`src/rtl/uart_tx_periph_pkg.sv`:
```
// Shared definitions for the UART transmitter peripheral: register offsets,
// STATUS bit positions, FSM state encoding and the divider clamp helper.
package uart_tx_periph_pkg;

    localparam logic [1:0] ADDR_TXDATA  = 2'd0;
    localparam logic [1:0] ADDR_STATUS  = 2'd1;
    localparam logic [1:0] ADDR_CTRL    = 2'd2;
    localparam logic [1:0] ADDR_BAUDDIV = 2'd3;

    localparam int ST_EMPTY = 0;
    localparam int ST_FULL  = 1;
    localparam int ST_BUSY  = 2;
    localparam int ST_IRQ   = 3;
    localparam int ST_OVF   = 4;

    typedef enum logic [1:0] {
        S_IDLE  = 2'd0,
        S_START = 2'd1,
        S_DATA  = 2'd2,
        S_STOP  = 2'd3
    } state_e;

    // A programmed divider of 0 behaves as 1 clock per bit.
    function automatic logic [15:0] eff_div(input logic [15:0] d);
        return (d == 16'd0) ? 16'd1 : d;
    endfunction

endpackage

```
`src/rtl/sync_fifo.sv`:
```
// Synchronous show-ahead FIFO; pointers carry one extra wrap bit so that
// full and empty are distinguished without a separate count register.
module sync_fifo
    import uart_tx_periph_pkg::*;
#(
    parameter int WIDTH = 8,
    parameter int DEPTH = 8
) (
    input  logic             clk,
    input  logic             rst,
    input  logic             push,
    input  logic             pop,
    input  logic [WIDTH-1:0] din,
    output logic [WIDTH-1:0] dout,
    output logic             empty,
    output logic             full
);

    localparam int AW = $clog2(DEPTH);

    logic [AW:0]      wr_ptr_q, wr_ptr_d;
    logic [AW:0]      rd_ptr_q, rd_ptr_d;
    logic [WIDTH-1:0] mem_q [DEPTH];
    logic             do_push;
    logic             do_pop;

    assign empty   = (wr_ptr_q == rd_ptr_q);
    assign full    = (wr_ptr_q[AW] != rd_ptr_q[AW]) &&
                     (wr_ptr_q[AW-1:0] == rd_ptr_q[AW-1:0]);
    assign do_push = push && !full;
    assign do_pop  = pop && !empty;
    assign dout    = mem_q[rd_ptr_q[AW-1:0]];

    always_comb begin
        wr_ptr_d = wr_ptr_q + {{AW{1'b0}}, do_push};
        rd_ptr_d = rd_ptr_q + {{AW{1'b0}}, do_pop};
    end

    always_ff @(posedge clk or negedge rst) begin
        if (!rst) begin
            wr_ptr_q <= '0;
            rd_ptr_q <= '0;
        end else begin
            wr_ptr_q <= wr_ptr_d;
            rd_ptr_q <= rd_ptr_d;
        end
    end

    // Storage is not reset; resetting the pointers discards its contents.
    always_ff @(posedge clk) begin
        if (do_push) begin
            mem_q[wr_ptr_q[AW-1:0]] <= din;
        end
    end

endmodule

```
`src/rtl/uart_tx_periph.sv`:
```
// Memory-mapped 8N1 UART transmitter: register file, read mux, TX FIFO,
// frame FSM with a per-bit down-counter, and drain interrupt.
module uart_tx_periph
    import uart_tx_periph_pkg::*;
#(
    parameter int DEPTH       = 8,
    parameter int DIV_DEFAULT = 16
) (
    input  logic        clk,
    input  logic        rst,
    input  logic        WE,
    input  logic [1:0]  A,
    input  logic [31:0] WD,
    output logic [31:0] RD,
    output logic        tx,
    output logic        irq
);

    state_e      state_q, state_d;
    logic        en_q, en_d;
    logic        irq_en_q, irq_en_d;
    logic        ovf_q, ovf_d;
    logic        irq_pend_q, irq_pend_d;
    logic [15:0] baud_q, baud_d;
    logic [15:0] div_q, div_d;
    logic [15:0] timer_q, timer_d;
    logic [7:0]  shift_q, shift_d;
    logic [2:0]  bit_cnt_q, bit_cnt_d;

    logic        fifo_push, fifo_pop, fifo_empty, fifo_full;
    logic [7:0]  fifo_dout;
    logic        wr_txdata, wr_status, wr_ctrl, wr_baud;
    logic        bit_done, busy, irq_set;
    logic        unused_wd;

    assign wr_txdata = WE && (A == ADDR_TXDATA);
    assign wr_status = WE && (A == ADDR_STATUS);
    assign wr_ctrl   = WE && (A == ADDR_CTRL);
    assign wr_baud   = WE && (A == ADDR_BAUDDIV);
    assign fifo_push = wr_txdata && !fifo_full;
    assign bit_done  = (timer_q == 16'd0);
    assign busy      = (state_q != S_IDLE);
    assign irq       = irq_pend_q && irq_en_q;
    assign unused_wd = ^WD[31:16];

    sync_fifo #(.WIDTH(8), .DEPTH(DEPTH)) u_fifo (
        .clk   (clk),
        .rst   (rst),
        .push  (fifo_push),
        .pop   (fifo_pop),
        .din   (WD[7:0]),
        .dout  (fifo_dout),
        .empty (fifo_empty),
        .full  (fifo_full)
    );

    // tx is decoded from state so an asynchronous reset forces it high at once.
    always_comb begin
        case (state_q)
            S_START: tx = 1'b0;
            S_DATA:  tx = shift_q[0];
            default: tx = 1'b1;
        endcase
    end

    always_comb begin
        state_d   = state_q;
        shift_d   = shift_q;
        bit_cnt_d = bit_cnt_q;
        div_d     = div_q;
        timer_d   = timer_q;
        fifo_pop  = 1'b0;
        irq_set   = 1'b0;
        case (state_q)
            S_IDLE: begin
                if (en_q && !fifo_empty) begin
                    fifo_pop  = 1'b1;
                    shift_d   = fifo_dout;
                    div_d     = eff_div(baud_q);
                    timer_d   = eff_div(baud_q) - 16'd1;
                    bit_cnt_d = 3'd0;
                    state_d   = S_START;
                end
            end
            S_START: begin
                if (bit_done) begin
                    timer_d = div_q - 16'd1;
                    state_d = S_DATA;
                end else begin
                    timer_d = timer_q - 16'd1;
                end
            end
            S_DATA: begin
                if (bit_done) begin
                    timer_d   = div_q - 16'd1;
                    shift_d   = shift_q >> 1;
                    bit_cnt_d = bit_cnt_q + 3'd1;
                    if (bit_cnt_q == 3'd7) begin
                        state_d = S_STOP;
                    end
                end else begin
                    timer_d = timer_q - 16'd1;
                end
            end
            S_STOP: begin
                if (!bit_done) begin
                    timer_d = timer_q - 16'd1;
                end else if (en_q && !fifo_empty) begin
                    // Next frame starts with no idle gap and picks up the current divider.
                    fifo_pop  = 1'b1;
                    shift_d   = fifo_dout;
                    div_d     = eff_div(baud_q);
                    timer_d   = eff_div(baud_q) - 16'd1;
                    bit_cnt_d = 3'd0;
                    state_d   = S_START;
                end else begin
                    irq_set = fifo_empty;
                    state_d = S_IDLE;
                end
            end
            default: state_d = S_IDLE;
        endcase
    end

    // Status flags: a set in the same cycle as a write-1-to-clear wins.
    always_comb begin
        en_d       = en_q;
        irq_en_d   = irq_en_q;
        baud_d     = baud_q;
        ovf_d      = ovf_q;
        irq_pend_d = irq_pend_q;
        if (wr_ctrl) begin
            en_d     = WD[0];
            irq_en_d = WD[1];
        end
        if (wr_baud) begin
            baud_d = WD[15:0];
        end
        if (wr_status && WD[ST_OVF]) begin
            ovf_d = 1'b0;
        end
        if (wr_txdata && fifo_full) begin
            ovf_d = 1'b1;
        end
        if (wr_status && WD[ST_IRQ]) begin
            irq_pend_d = 1'b0;
        end
        if (irq_set) begin
            irq_pend_d = 1'b1;
        end
    end

    always_comb begin
        RD = 32'd0;
        case (A)
            ADDR_STATUS: begin
                RD[ST_EMPTY] = fifo_empty;
                RD[ST_FULL]  = fifo_full;
                RD[ST_BUSY]  = busy;
                RD[ST_IRQ]   = irq_pend_q;
                RD[ST_OVF]   = ovf_q;
            end
            ADDR_CTRL:    RD[1:0]  = {irq_en_q, en_q};
            ADDR_BAUDDIV: RD[15:0] = baud_q;
            default:      RD = 32'd0;
        endcase
    end

    always_ff @(posedge clk or negedge rst) begin
        if (!rst) begin
            state_q    <= S_IDLE;
            en_q       <= 1'b0;
            irq_en_q   <= 1'b0;
            ovf_q      <= 1'b0;
            irq_pend_q <= 1'b0;
            baud_q     <= 16'(DIV_DEFAULT);
            div_q      <= 16'd1;
            timer_q    <= 16'd0;
            shift_q    <= 8'd0;
            bit_cnt_q  <= 3'd0;
        end else begin
            state_q    <= state_d;
            en_q       <= en_d;
            irq_en_q   <= irq_en_d;
            ovf_q      <= ovf_d;
            irq_pend_q <= irq_pend_d;
            baud_q     <= baud_d;
            div_q      <= div_d;
            timer_q    <= timer_d;
            shift_q    <= shift_d;
            bit_cnt_q  <= bit_cnt_d;
        end
    end

endmodule

```
`config.mk`:
```
export PLATFORM = ihp-sg13g2
export DESIGN_NAME = uart_tx_periph
export DESIGN_NICKNAME = d
export VERILOG_FILES = /design/src/rtl/uart_tx_periph_pkg.sv /design/src/rtl/sync_fifo.sv /design/src/rtl/uart_tx_periph.sv
export SDC_FILE = /design/constraint.sdc
export NUM_CORES = 1
export LEC_CHECK = 0
export BUFFER_PORTS_ARGS = -buffer_cell sg13g2_buf_1
export CAP_MARGIN = 15
export CORE_AREA = 20 20 177 196
export CTS_CLUSTER_DIAMETER = 120
export DETAILED_ROUTE_END_ITERATION = 16
export DIE_AREA = 0 0 197 216
export PLACE_DENSITY = 0.76
export SYNTH_ARGS = -nofsm -noshare
export SYNTH_HDL_FRONTEND = slang
export SYNTH_SLANG_ARGS = --single-unit
```
`constraint.sdc`:
```
create_clock -name clk -period 2.25 [get_ports clk]
set_clock_uncertainty 0.15 [all_clocks]
set_input_delay 0.3375 -clock clk [delete_from_list [all_inputs] [get_ports clk]]
set_output_delay 0.3375 -clock clk [all_outputs]
set_load 0.01 [all_outputs]
```
==> results.json, run 1 <==
{
  "setup_total_negative_slack_ns": 0,
  "floorplan.die_area_um2": 42600,
  "timing.final.setup_violations": 0,
  "chipHeight_um": 216,
  "worst_ep_required_time_ns": 2.34,
  "r2r_slack_ns": 0.22,
  "ys_top_cells_by_area": "dfrbpq_1 (49%), mux2_1 (14%), mux4_1 (4.5%)",
  "crit_fanout": 8,
  "hold-path-endpoint": "baud_q[7]",
  "layout.core_utilization": 0.597,
  "max_cap_viol_count": 0,
  "cts-htree-levels": 5,
  "violations": "fanout limit",
  "io-pin-count": 71,
  "postCtsResizedCells": 0,
  "grt_first_pass_wirelength_um": 39000,
  "yosys_top_cell_area_share": 0.495,
  "most_area_hungry_cell_type_in_the_yosys_netlist": "dfrbpq_1",
  "multi_input_area_um2": 6070,
  "ir_drop_mv": 7.10,
  "vias_per_cell": 6.44,
  "hold_viol": 0,
  "track_usage": 0.0797,
  "antenna_cells_inserted": 0,
  "critical_path_at_ns": 2.13,
  "grt_max_degree": 17,
  "mappedNetlistArea_um2": 13600,
  "area_taken_by_flip_flops_and_latches_um2": 6710,
  "dpl.cell_count": 815,
  "critical_path_class": "reg -> reg",
  "tapCellCount": 0,
  "globalplace.congestion": 0.473,
  "hold_slack_ns": 0.0169,
  "grt_pass1_vias": 5643,
  "worstHoldPathType": "in -> reg",
  "post-dp-hpwl_um": 18300,
  "layout.cells.non_filler": 884,
  "tightest_slew_ns": 0.449,
  "total_power_mw": 10.1,
  "drt_first_iter_violations": 349,
  "worst_hold_startpoint": "WD[7]",
  "fanout_violations": 1,
  "post_synth_num_cell_types": 33,
  "synth_area_per_cell_um2": 18.7,
  "clock_sinks": 137,
  "area_growth_pct": 17.1,
  "run_status": "finished, violations left",
  "synth.ff_latch_count": 137,
  "metal2Wirelength_um": 14200,
  "finalNetCount": 914,
  "final_worst_path_period_share": 0.903,
  "hold_depth": 2,
  "cts-hold-fix-buffers": 11,
  "cts.path.max_buffers": 3,
  "detail-route-antenna-nets": 0,
  "globalRoute.totalOverflow": 0,
  "synthesis.instances": 724,
  "tritoncts.num_buffers": 49,
  "layout-drive-gt1-share": 0.0633,
  "metal4_length_um": 1080,
  "clock_tree.root_cell": "buf_8",
  "post_cts_setup_buffers": 0,
  "crit-reg2reg-launch": "timer_q[0]",
  "io_buffers": 38,
  "grt_setup_unrepaired": "no",
  "antenna_found_initial": 0,
  "end_kind": "flip-flop",
  "die_width_um": 197,
  "seq_area_frac_synth": 0.495,
  "clk-insertion-delay-late_ns": 0.37,
  "design.core.area_um2": 26600,
  "maxClockFrequency_ghz": 0.492,
  "metal3_wirelength_um": 9880,
  "routed_wl_um": 25100,
  "placementRows": 45,
  "relSlewSlack": 0.821,
  "final_max_slew_viol_count": 0,
  "min_period_ns": 2.03,
  "initial_core_util": 0.509,
  "critical_path.startpoint_type": "flip-flop",
  "vias": 5695,
  "static-leakage-power_nw": 785,
  "yosys_warnings": 1,
  "layout.filler_cells": 1323,
  "wl_per_cell_um": 28.4,
  "drt_first_pass_iters": 5,
  "path_clk_slew_ns": 0.02,
  "cts_tree": "built",
  "reg2reg_to": "timer_q[0]",
  "p_per_area_nw_per_um2": 636,
  "count_of_cells_along_the_worst_register_to_register_path": 7,
  "drc": 0
}
==> flip-flops by register name, indices dropped and copies added, names as in the netlist, 2 cells and up <==
| name | flops |
|---|---|
| baud_q | 16 |
| bit_cnt_q | 3 |
| div_q | 16 |
| shift_q | 8 |
| state_q | 2 |
| timer_q | 16 |
| u_fifo.mem_q | 64 |
| u_fifo.rd_ptr_q | 4 |
| u_fifo.wr_ptr_q | 4 |
==> final cells by class <==
cell class                      count  share of cell area
Multi-Input combinational cell    486               0.382
Clock inverter                      9             0.00308
Clock buffer                       49              0.0947
Inverter                           18             0.00617
Tie cell                           80              0.0366
Sequential cell                   137               0.423
Timing Repair Buffer              105              0.0546
==> cell families after synthesis <==
logic type	share of synthesized area
multiplexers	0.185
other	0.00107
buffers and inverters	0.0563
XOR/XNOR	0.0353
AND/OR/NAND/NOR	0.149
flip-flops	0.495
AO/OA/AOI/OAI	0.0776
==> synthesized netlist by cell type <==
cell / n
a21o_1: 4
a21oi_1: 29
a221oi_1: 4
a22oi_1: 10
and2_1: 21
and3_1: 4
and4_1: 1
buf_1: 61
buf_2: 14
buf_4: 5
buf_8: 1
dfrbpq_1: 137
inv_1: 18
mux2_1: 105
mux4_1: 16
nand2_1: 50
nand2b_1: 11
nand3_1: 25
nand3b_1: 2
nand4_1: 12
nor2_1: 36
nor2b_1: 13
nor3_1: 16
nor4_1: 9
nor4_2: 4
o21ai_1: 63
or2_1: 7
or3_1: 5
or4_1: 6
tiehi: 1
tielo: 1
xnor2_1: 20
xor2_1: 13
==> worst max path at each step <==
stage | start | endpoint | slack, ns | cells after the start
floorplan | u_fifo.rd_ptr_q[1] | div_q[13] | 0.67 | 10
global placement | timer_q[0] | timer_q[14] | 0.28 | 7
detailed placement | timer_q[0] | timer_q[0] | 0.24 | 7
CTS | timer_q[0] | timer_q[0] | 0.22 | 7
global route | timer_q[0] | timer_q[0] | 0.02 | 7
finish | timer_q[0] | timer_q[0] | 0.22 | 7
==> layout by cell type (no fill, tap or decap), types with 7 or more instances in the layout <==
cell           synthesis  layout
nor2_1                36      36
inv_1                 18      27
buf_1                 61      91
o21ai_1               63      63
or2_1                  7       7
xor2_1                13      13
nand4_1               12      12
a22oi_1               10      10
nor3_1                16      16
buf_8                  1      33
mux2_1               105     105
tiehi                  1      64
dfrbpq_1             137     137
mux4_1                16      16
buf_16                 0      16
and2_1                21      21
nand3_1               25      25
dlygate4sd3_1          0      11
nand2_1               50      50
nor4_1                 9       9
xnor2_1               20      20
a21oi_1               29      29
tielo                  1      16
nand2b_1              11      11
nor2b_1               13      13
==> worst max-delay path, cell delays in order, from the launching register on <==
cell and delay (ns):
dfrbpq_1 0.24, nor4_2 0.25, nand4_1 0.30, o21ai_1 0.32
and2_1 0.26, buf_1 0.21, a22oi_1 0.11, nand3_1 0.07
==> power by group <==
part	total (mW)	internal, mW	switching [mW]
combinational	2.00	1.08	0.924
sequential	5.08	4.56	0.513
clock	3.02	2.12	0.901
==> per-layer routing <==
metal,GRT usage,share of wire
Metal2,0.218,0.56
Metal3,0.112,0.39
Metal4,0.000717,0.043
Metal5,0,0.00024
==> through the flow <==
step	setup WS, ns	instance area, um2
floorplan	0.668	14100
global placement	0.278	14100
detailed placement	0.237	14100
CTS	0.216	15900
global route	0.0154	15900
finish	0.217	15900
No activity file was read; power rests on OpenSTA's default activity.
==> run 2: changes to the inputs <==
--- a/config.mk
+++ b/config.mk
@@ -14,4 +14,5 @@
 export PLACE_DENSITY = 0.76
 export SYNTH_ARGS = -nofsm -noshare
 export SYNTH_HDL_FRONTEND = slang
+export SYNTH_HIERARCHICAL = 1
 export SYNTH_SLANG_ARGS = --single-unit
==> constraint.sdc (replaced) <==
create_clock -name clk -period 2.6 [get_ports clk]
set_clock_uncertainty 0.15 [all_clocks]
set_input_delay 0.39 -clock clk [delete_from_list [all_inputs] [get_ports clk]]
set_output_delay 0.39 -clock clk [all_outputs]
set_load 0.01 [all_outputs]
==> run 2 against run 1 <==
Compared with the run above: clock-buffer cell count stayed put; non-clock buffer count shrank 6; the flow still finishes with violations (fanout limit); cell area shrank 0.27%; critical endpoint is now u_fifo/rd_ptr_q[3]; worst setup slack gained 0.14 ns.
==> results.json, run 2 <==
{
  "final_max_slew_viol_count": 0,
  "min_period_ns": 2.24,
  "cts_tree": "built",
  "relSlewSlack": 0.810,
  "count_of_cells_along_the_worst_register_to_register_path": 11,
  "routed_wl_um": 25700,
  "synth.ff_latch_count": 137,
  "worstHoldPathType": "in -> reg",
  "yosys_top_cell_area_share": 0.493,
  "final_worst_path_period_share": 0.862,
  "initial_core_util": 0.512,
  "timing.final.setup_violations": 0,
  "clock_tree.root_cell": "buf_8",
  "vias_per_cell": 6.67,
  "total_power_mw": 9.18,
  "path_clk_slew_ns": 0.03,
  "drt_first_pass_iters": 4,
  "synth_top_flop_cell": "dfrbpq_1",
  "yosys_warnings": 4,
  "startpoint": "u_fifo/rd_ptr_q[0]",
  "mappedNetlistArea_um2": 13600,
  "io-pin-count": 71,
  "area_taken_by_flip_flops_and_latches_um2": 6710,
  "layout-drive-gt1-share": 0.0744,
  "reg2reg_to": "u_fifo/rd_ptr_q[3]",
  "critical_path_class": "reg -> reg",
  "seq_area_frac_synth": 0.493,
  "setup_total_negative_slack_ns": 0,
  "post_synth_num_cell_types": 36,
  "placementRows": 45,
  "chipHeight_um": 216,
  "design.core.area_um2": 26600,
  "ys_top_cells_by_area": "dfrbpq_1 (49%), mux2_1 (16%), mux4_1 (4.5%)",
  "final_cell_mix": "dfrbpq_1 (137), mux2_1 (123), buf_1 (97), tiehi (64), o21ai_1 (56)",
  "worst_ep_required_time_ns": 2.69,
  "p_per_area_nw_per_um2": 580,
  "cts-hold-fix-buffers": 0,
  "fanout_violations": 1,
  "detail-route-antenna-nets": 0,
  "critical_path.startpoint_type": "flip-flop",
  "cts-htree-levels": 5,
  "finalNetCount": 890,
  "multi_input_area_um2": 6160,
  "layout.filler_cells": 1293,
  "synth.most_common_cell": "dfrbpq_1",
  "cts.path.max_buffers": 3,
  "static-leakage-power_nw": 790,
  "critical_path_at_ns": 2.33,
  "clk-insertion-delay-late_ns": 0.36,
  "layout.core_utilization": 0.595,
  "grt_pass1_vias": 5757,
  "postCtsResizedCells": 0,
  "end_kind": "flip-flop",
  "drc": 0,
  "area_growth_pct": 16.3,
  "r2r_slack_ns": 0.36,
  "most_area_hungry_cell_type_in_the_yosys_netlist": "dfrbpq_1",
  "antenna_found_initial": 0,
  "drt_first_iter_violations": 350,
  "io_buffers": 38,
  "post-dp-hpwl_um": 19400,
  "globalplace.congestion": 0.503,
  "post_cts_setup_buffers": 0,
  "worst_setup_path_endpoint": "u_fifo/rd_ptr_q[3]",
  "clock_sinks": 137,
  "crit_fanout": 8,
  "floorplan.die_area_um2": 42600,
  "finalInstanceArea_um2": 15800,
  "tightest_slew_ns": 0.475,
  "synthesis.instances": 692,
  "vias": 5735,
  "die_width_um": 197,
  "crit-reg2reg-launch": "u_fifo/rd_ptr_q[0]",
  "synth_common_cells": "dfrbpq_1 (137), mux2_1 (123), o21ai_1 (56), buf_1 (54), nand2_1 (36)",
  "largest_register_ffs": 64,
  "placedInstanceArea_um2": 14300,
  "grt_max_degree": 17,
  "antenna_cells_inserted": 0,
  "wl_per_cell_um": 29.9,
  "grt_first_pass_wirelength_um": 40400,
  "final_common_cell": "dfrbpq_1",
  "tritoncts.num_buffers": 49,
  "run_status": "finished, violations left",
  "max_cap_viol_count": 0,
  "grt_setup_unrepaired": "no",
  "ir_drop_mv": 7.63,
  "hold_viol": 0,
  "violations": "fanout limit",
  "track_usage": 0.0806,
  "synth_area_per_cell_um2": 19.7,
  "tapCellCount": 0,
  "globalRoute.totalOverflow": 0,
  "maxClockFrequency_ghz": 0.446
}
-- run 2: cell types whose count changed in the layout (fill, tap and decap cells not counted), moves of 6 or more --
cell           previous run  this run
xnor2_1                  20        13
nor2_1                   36        28
o21ai_1                  63        56
buf_1                    91        97
mux2_1                  105       123
nand2_1                  50        36
dlygate4sd3_1            11         0
-- run 2: cell families after synthesis --
kind of cell,share of synthesized area
flops,0.493
compound gates,0.0769
buf+inv,0.0536
xor+xnor,0.0288
mux,0.209
simple gates,0.138
other cells,0.00107
-- run 2: through the flow --
step / worst slack (ns) / std cells / hold WS (ns)
after floorplan: 0.704 / 770 / 0.120
after global placement: 0.485 / 802 / 0.140
after detailed placement: 0.411 / 802 / 0.151
after CTS: 0.363 / 860 / 0.0529
after global routing: 0.196 / 860 / 0.0494
final: 0.359 / 860 / 0.0739
-- run 2: critical path, cell delays in order, from the launching register on --
cell and delay [ns]:
dfrbpq_1 0.32, xor2_1 0.21, nor3_1 0.06, buf_1 0.15, and2_1 0.14, nor2b_1 0.12
o21ai_1 0.17, inv_1 0.25, nand4_1 0.24, inv_1 0.09, nand3_1 0.13, nand3_1 0.07
-- run 2: worst min-delay path by stage --
stage,startpoint,end,depth (start not counted)
2_1_floorplan,bit_cnt_q[2],bit_cnt_q[2],1
3_3_place_gp,div_q[5],div_q[5],2
3_5_place_dp,bit_cnt_q[2],bit_cnt_q[2],1
4_1_cts,WD[10],baud_q[10],2
5_1_grt,WD[12],baud_q[12],2
6_report,WD[10],baud_q[10],2
-- run 2: layout make-up --
cell class | count | area share
Multi-Input combinational cell | 466 | 0.389
Inverter | 20 | 0.00687
Clock buffer | 49 | 0.0950
Clock inverter | 9 | 0.00309
Tie cell | 80 | 0.0367
Timing Repair Buffer | 99 | 0.0456
Sequential cell | 137 | 0.424
-- run 2: report_power, final --
part | switching [mW] | internal [mW]
Combinational | 0.997 | 1.16
Sequential | 0.436 | 3.99
Clock | 0.767 | 1.83
Total | 2.20 | 6.98
-- run 2: layer usage --
| metal | track usage | wire length, um | share of wire |
|---|---|---|---|
| Metal4 | 0.00246 | 1080 | 0.042 |
| Metal5 | 0 | 0 | 0 |
| Metal2 | 0.224 | 14800 | 0.58 |
| Metal3 | 0.109 | 9810 | 0.38 |
==> run 3: changes to the inputs <==
--- a/config.mk
+++ b/config.mk
@@ -8,6 +8,7 @@
 export BUFFER_PORTS_ARGS = -buffer_cell sg13g2_buf_1
 export CAP_MARGIN = 15
 export CORE_AREA = 20 20 177 196
+export CTS_BUF_LIST = sg13g2_buf_4
 export CTS_CLUSTER_DIAMETER = 120
 export DETAILED_ROUTE_END_ITERATION = 16
 export DIE_AREA = 0 0 197 216
==> run 3 against run 2 <==
Compared with the run above: the flow still finishes with violations (fanout limit); clock-buffer cell count stayed put; sequential power hardly changed; hold slack worse by 0.019 ns; critical endpoint unchanged; combinational power hardly changed; highest routed layer is now Metal5; utilization is 3.0 points lower; flip-flop and latch count stayed put; sequential share of layout area is 2.2 points higher; largest cell class unchanged; clock power is 52% lower.
==> results.json, run 3 (synthesized netlist as in run 2, its figures left out) <==
{
  "run_status": "finished, violations left",
  "violations": "fanout limit",
  "postCtsResizedCells": 0,
  "cts-htree-levels": 5,
  "post_cts_setup_buffers": 0,
  "placementRows": 45,
  "tightest_slew_ns": 0.467,
  "clock_sinks": 137,
  "min_period_ns": 2.23,
  "final_max_slew_viol_count": 0,
  "layout.filler_cells": 1380,
  "globalplace.congestion": 0.503,
  "static-leakage-power_nw": 808,
  "drc": 0,
  "multi_input_area_um2": 6160,
  "drt_first_iter_violations": 359,
  "layout-drive-gt1-share": 0.0744,
  "design.core.area_um2": 26600,
  "setup_total_negative_slack_ns": 0,
  "layout.cells.non_filler": 860,
  "critical_path.startpoint_type": "flip-flop",
  "grt_first_pass_wirelength_um": 39800,
  "critical_path_at_ns": 2.33,
  "crit_fanout": 8,
  "end_kind": "flip-flop",
  "hold_slack_ns": 0.0551,
  "max_cap_viol_count": 0,
  "antenna_found_initial": 0,
  "p_per_area_nw_per_um2": 520,
  "timing.final.setup_violations": 0,
  "finalNetCount": 890,
  "grt_setup_unrepaired": "no",
  "hold_viol": 0,
  "io_buffers": 38,
  "ir_drop_mv": 6.90,
  "wl_per_cell_um": 29.5,
  "cts.path.max_buffers": 3,
  "final_worst_path_period_share": 0.859,
  "critical_path_class": "reg -> reg",
  "final_cell_mix": "dfrbpq_1 (137), mux2_1 (123), buf_1 (97), tiehi (64), o21ai_1 (56)",
  "maxClockFrequency_ghz": 0.448,
  "clk-insertion-delay-late_ns": 0.38,
  "cts_tree": "built",
  "clock_tree.root_cell": "buf_4",
  "die_width_um": 197,
  "worstHoldPathType": "in -> reg",
  "globalRoute.totalOverflow": 0,
  "tritoncts.num_buffers": 49,
  "worst_ep_required_time_ns": 2.69,
  "io-pin-count": 71,
  "vias_per_cell": 6.55,
  "dpl.cell_count": 802,
  "grt_max_degree": 17,
  "largest_register_ffs": 64,
  "vias": 5634,
  "drt_first_pass_iters": 4,
  "post-dp-hpwl_um": 19400,
  "initial_core_util": 0.512,
  "fanout_violations": 1,
  "relSlewSlack": 0.814,
  "area_taken_by_flip_flops_and_latches_um2": 6710,
  "cts-hold-fix-buffers": 0,
  "area_growth_pct": 10.5,
  "routed_wl_um": 25400,
  "chipHeight_um": 216,
  "tapCellCount": 0,
  "track_usage": 0.0790,
  "final_common_cell": "dfrbpq_1",
  "path_clk_slew_ns": 0.04,
  "antenna_cells_inserted": 0,
  "floorplan.die_area_um2": 42600,
  "detail-route-antenna-nets": 0,
  "grt_pass1_vias": 5726
}
## run 3: area by class of cell
type	count	share of cell area
clock buffers	49	0.0473
clock inverters	9	0.00326
inverters	20	0.00724
multi-input cells	466	0.410
flip-flops and latches	137	0.446
tie cells	80	0.0386
repair buffers	99	0.0480
## run 3: stage by stage
stage          power [mW]  instance area [um2]   util  setup WS (ns)
3_3_place_gp         6.47                14300  0.537          0.485
3_5_place_dp         6.56                14300  0.537          0.411
2_1_floorplan        6.07                14200      -          0.704
4_1_cts              7.82                15000  0.565          0.387
6_report             7.82                15000  0.565          0.366
5_1_grt              8.18                15000  0.565          0.204
## run 3: path summary, 6_finish.rpt
path	endpoint	from	cells past startpoint	slack, ns
max in group asynchronous	timer_q[11]	rst	4	1.48
min in group asynchronous	baud_q[1]	rst	1	0.12
max reg2reg	u_fifo/rd_ptr_q[3]	u_fifo/rd_ptr_q[0]	11	0.37
min reg2reg	bit_cnt_q[2]	bit_cnt_q[2]	1	0.16
min	baud_q[14]	WD[14]	2	0.06
max	u_fifo/rd_ptr_q[3]	u_fifo/rd_ptr_q[0]	11	0.37
## run 3: power breakdown
part	internal (mW)	total (mW)	switching (mW)
clock	0.697	1.26	0.565
combinational	1.16	2.15	0.985
sequential	3.98	4.41	0.432
total	5.84	7.82	1.98
## run 3: worst max-delay path: stages (launching register included)
cell and delay, ns:
dfrbpq_1 0.33, xor2_1 0.21, nor3_1 0.06, buf_1 0.14
and2_1 0.13, nor2b_1 0.12, o21ai_1 0.17, inv_1 0.25
nand4_1 0.25, inv_1 0.08, nand3_1 0.12, nand3_1 0.08
## run 3: per-layer routing
| metal | share of wire | wire (um) | GRT usage | vias up |
|---|---|---|---|---|
| Metal1 | - | - | - | 2822 |
| Metal2 | 0.57 | 14400 | 0.217 | 2618 |
| Metal3 | 0.38 | 9760 | 0.108 | 192 |
| Metal4 | 0.048 | 1230 | 0.00246 | 2 |
| Metal5 | 0.00016 | 4 | 0 | - |
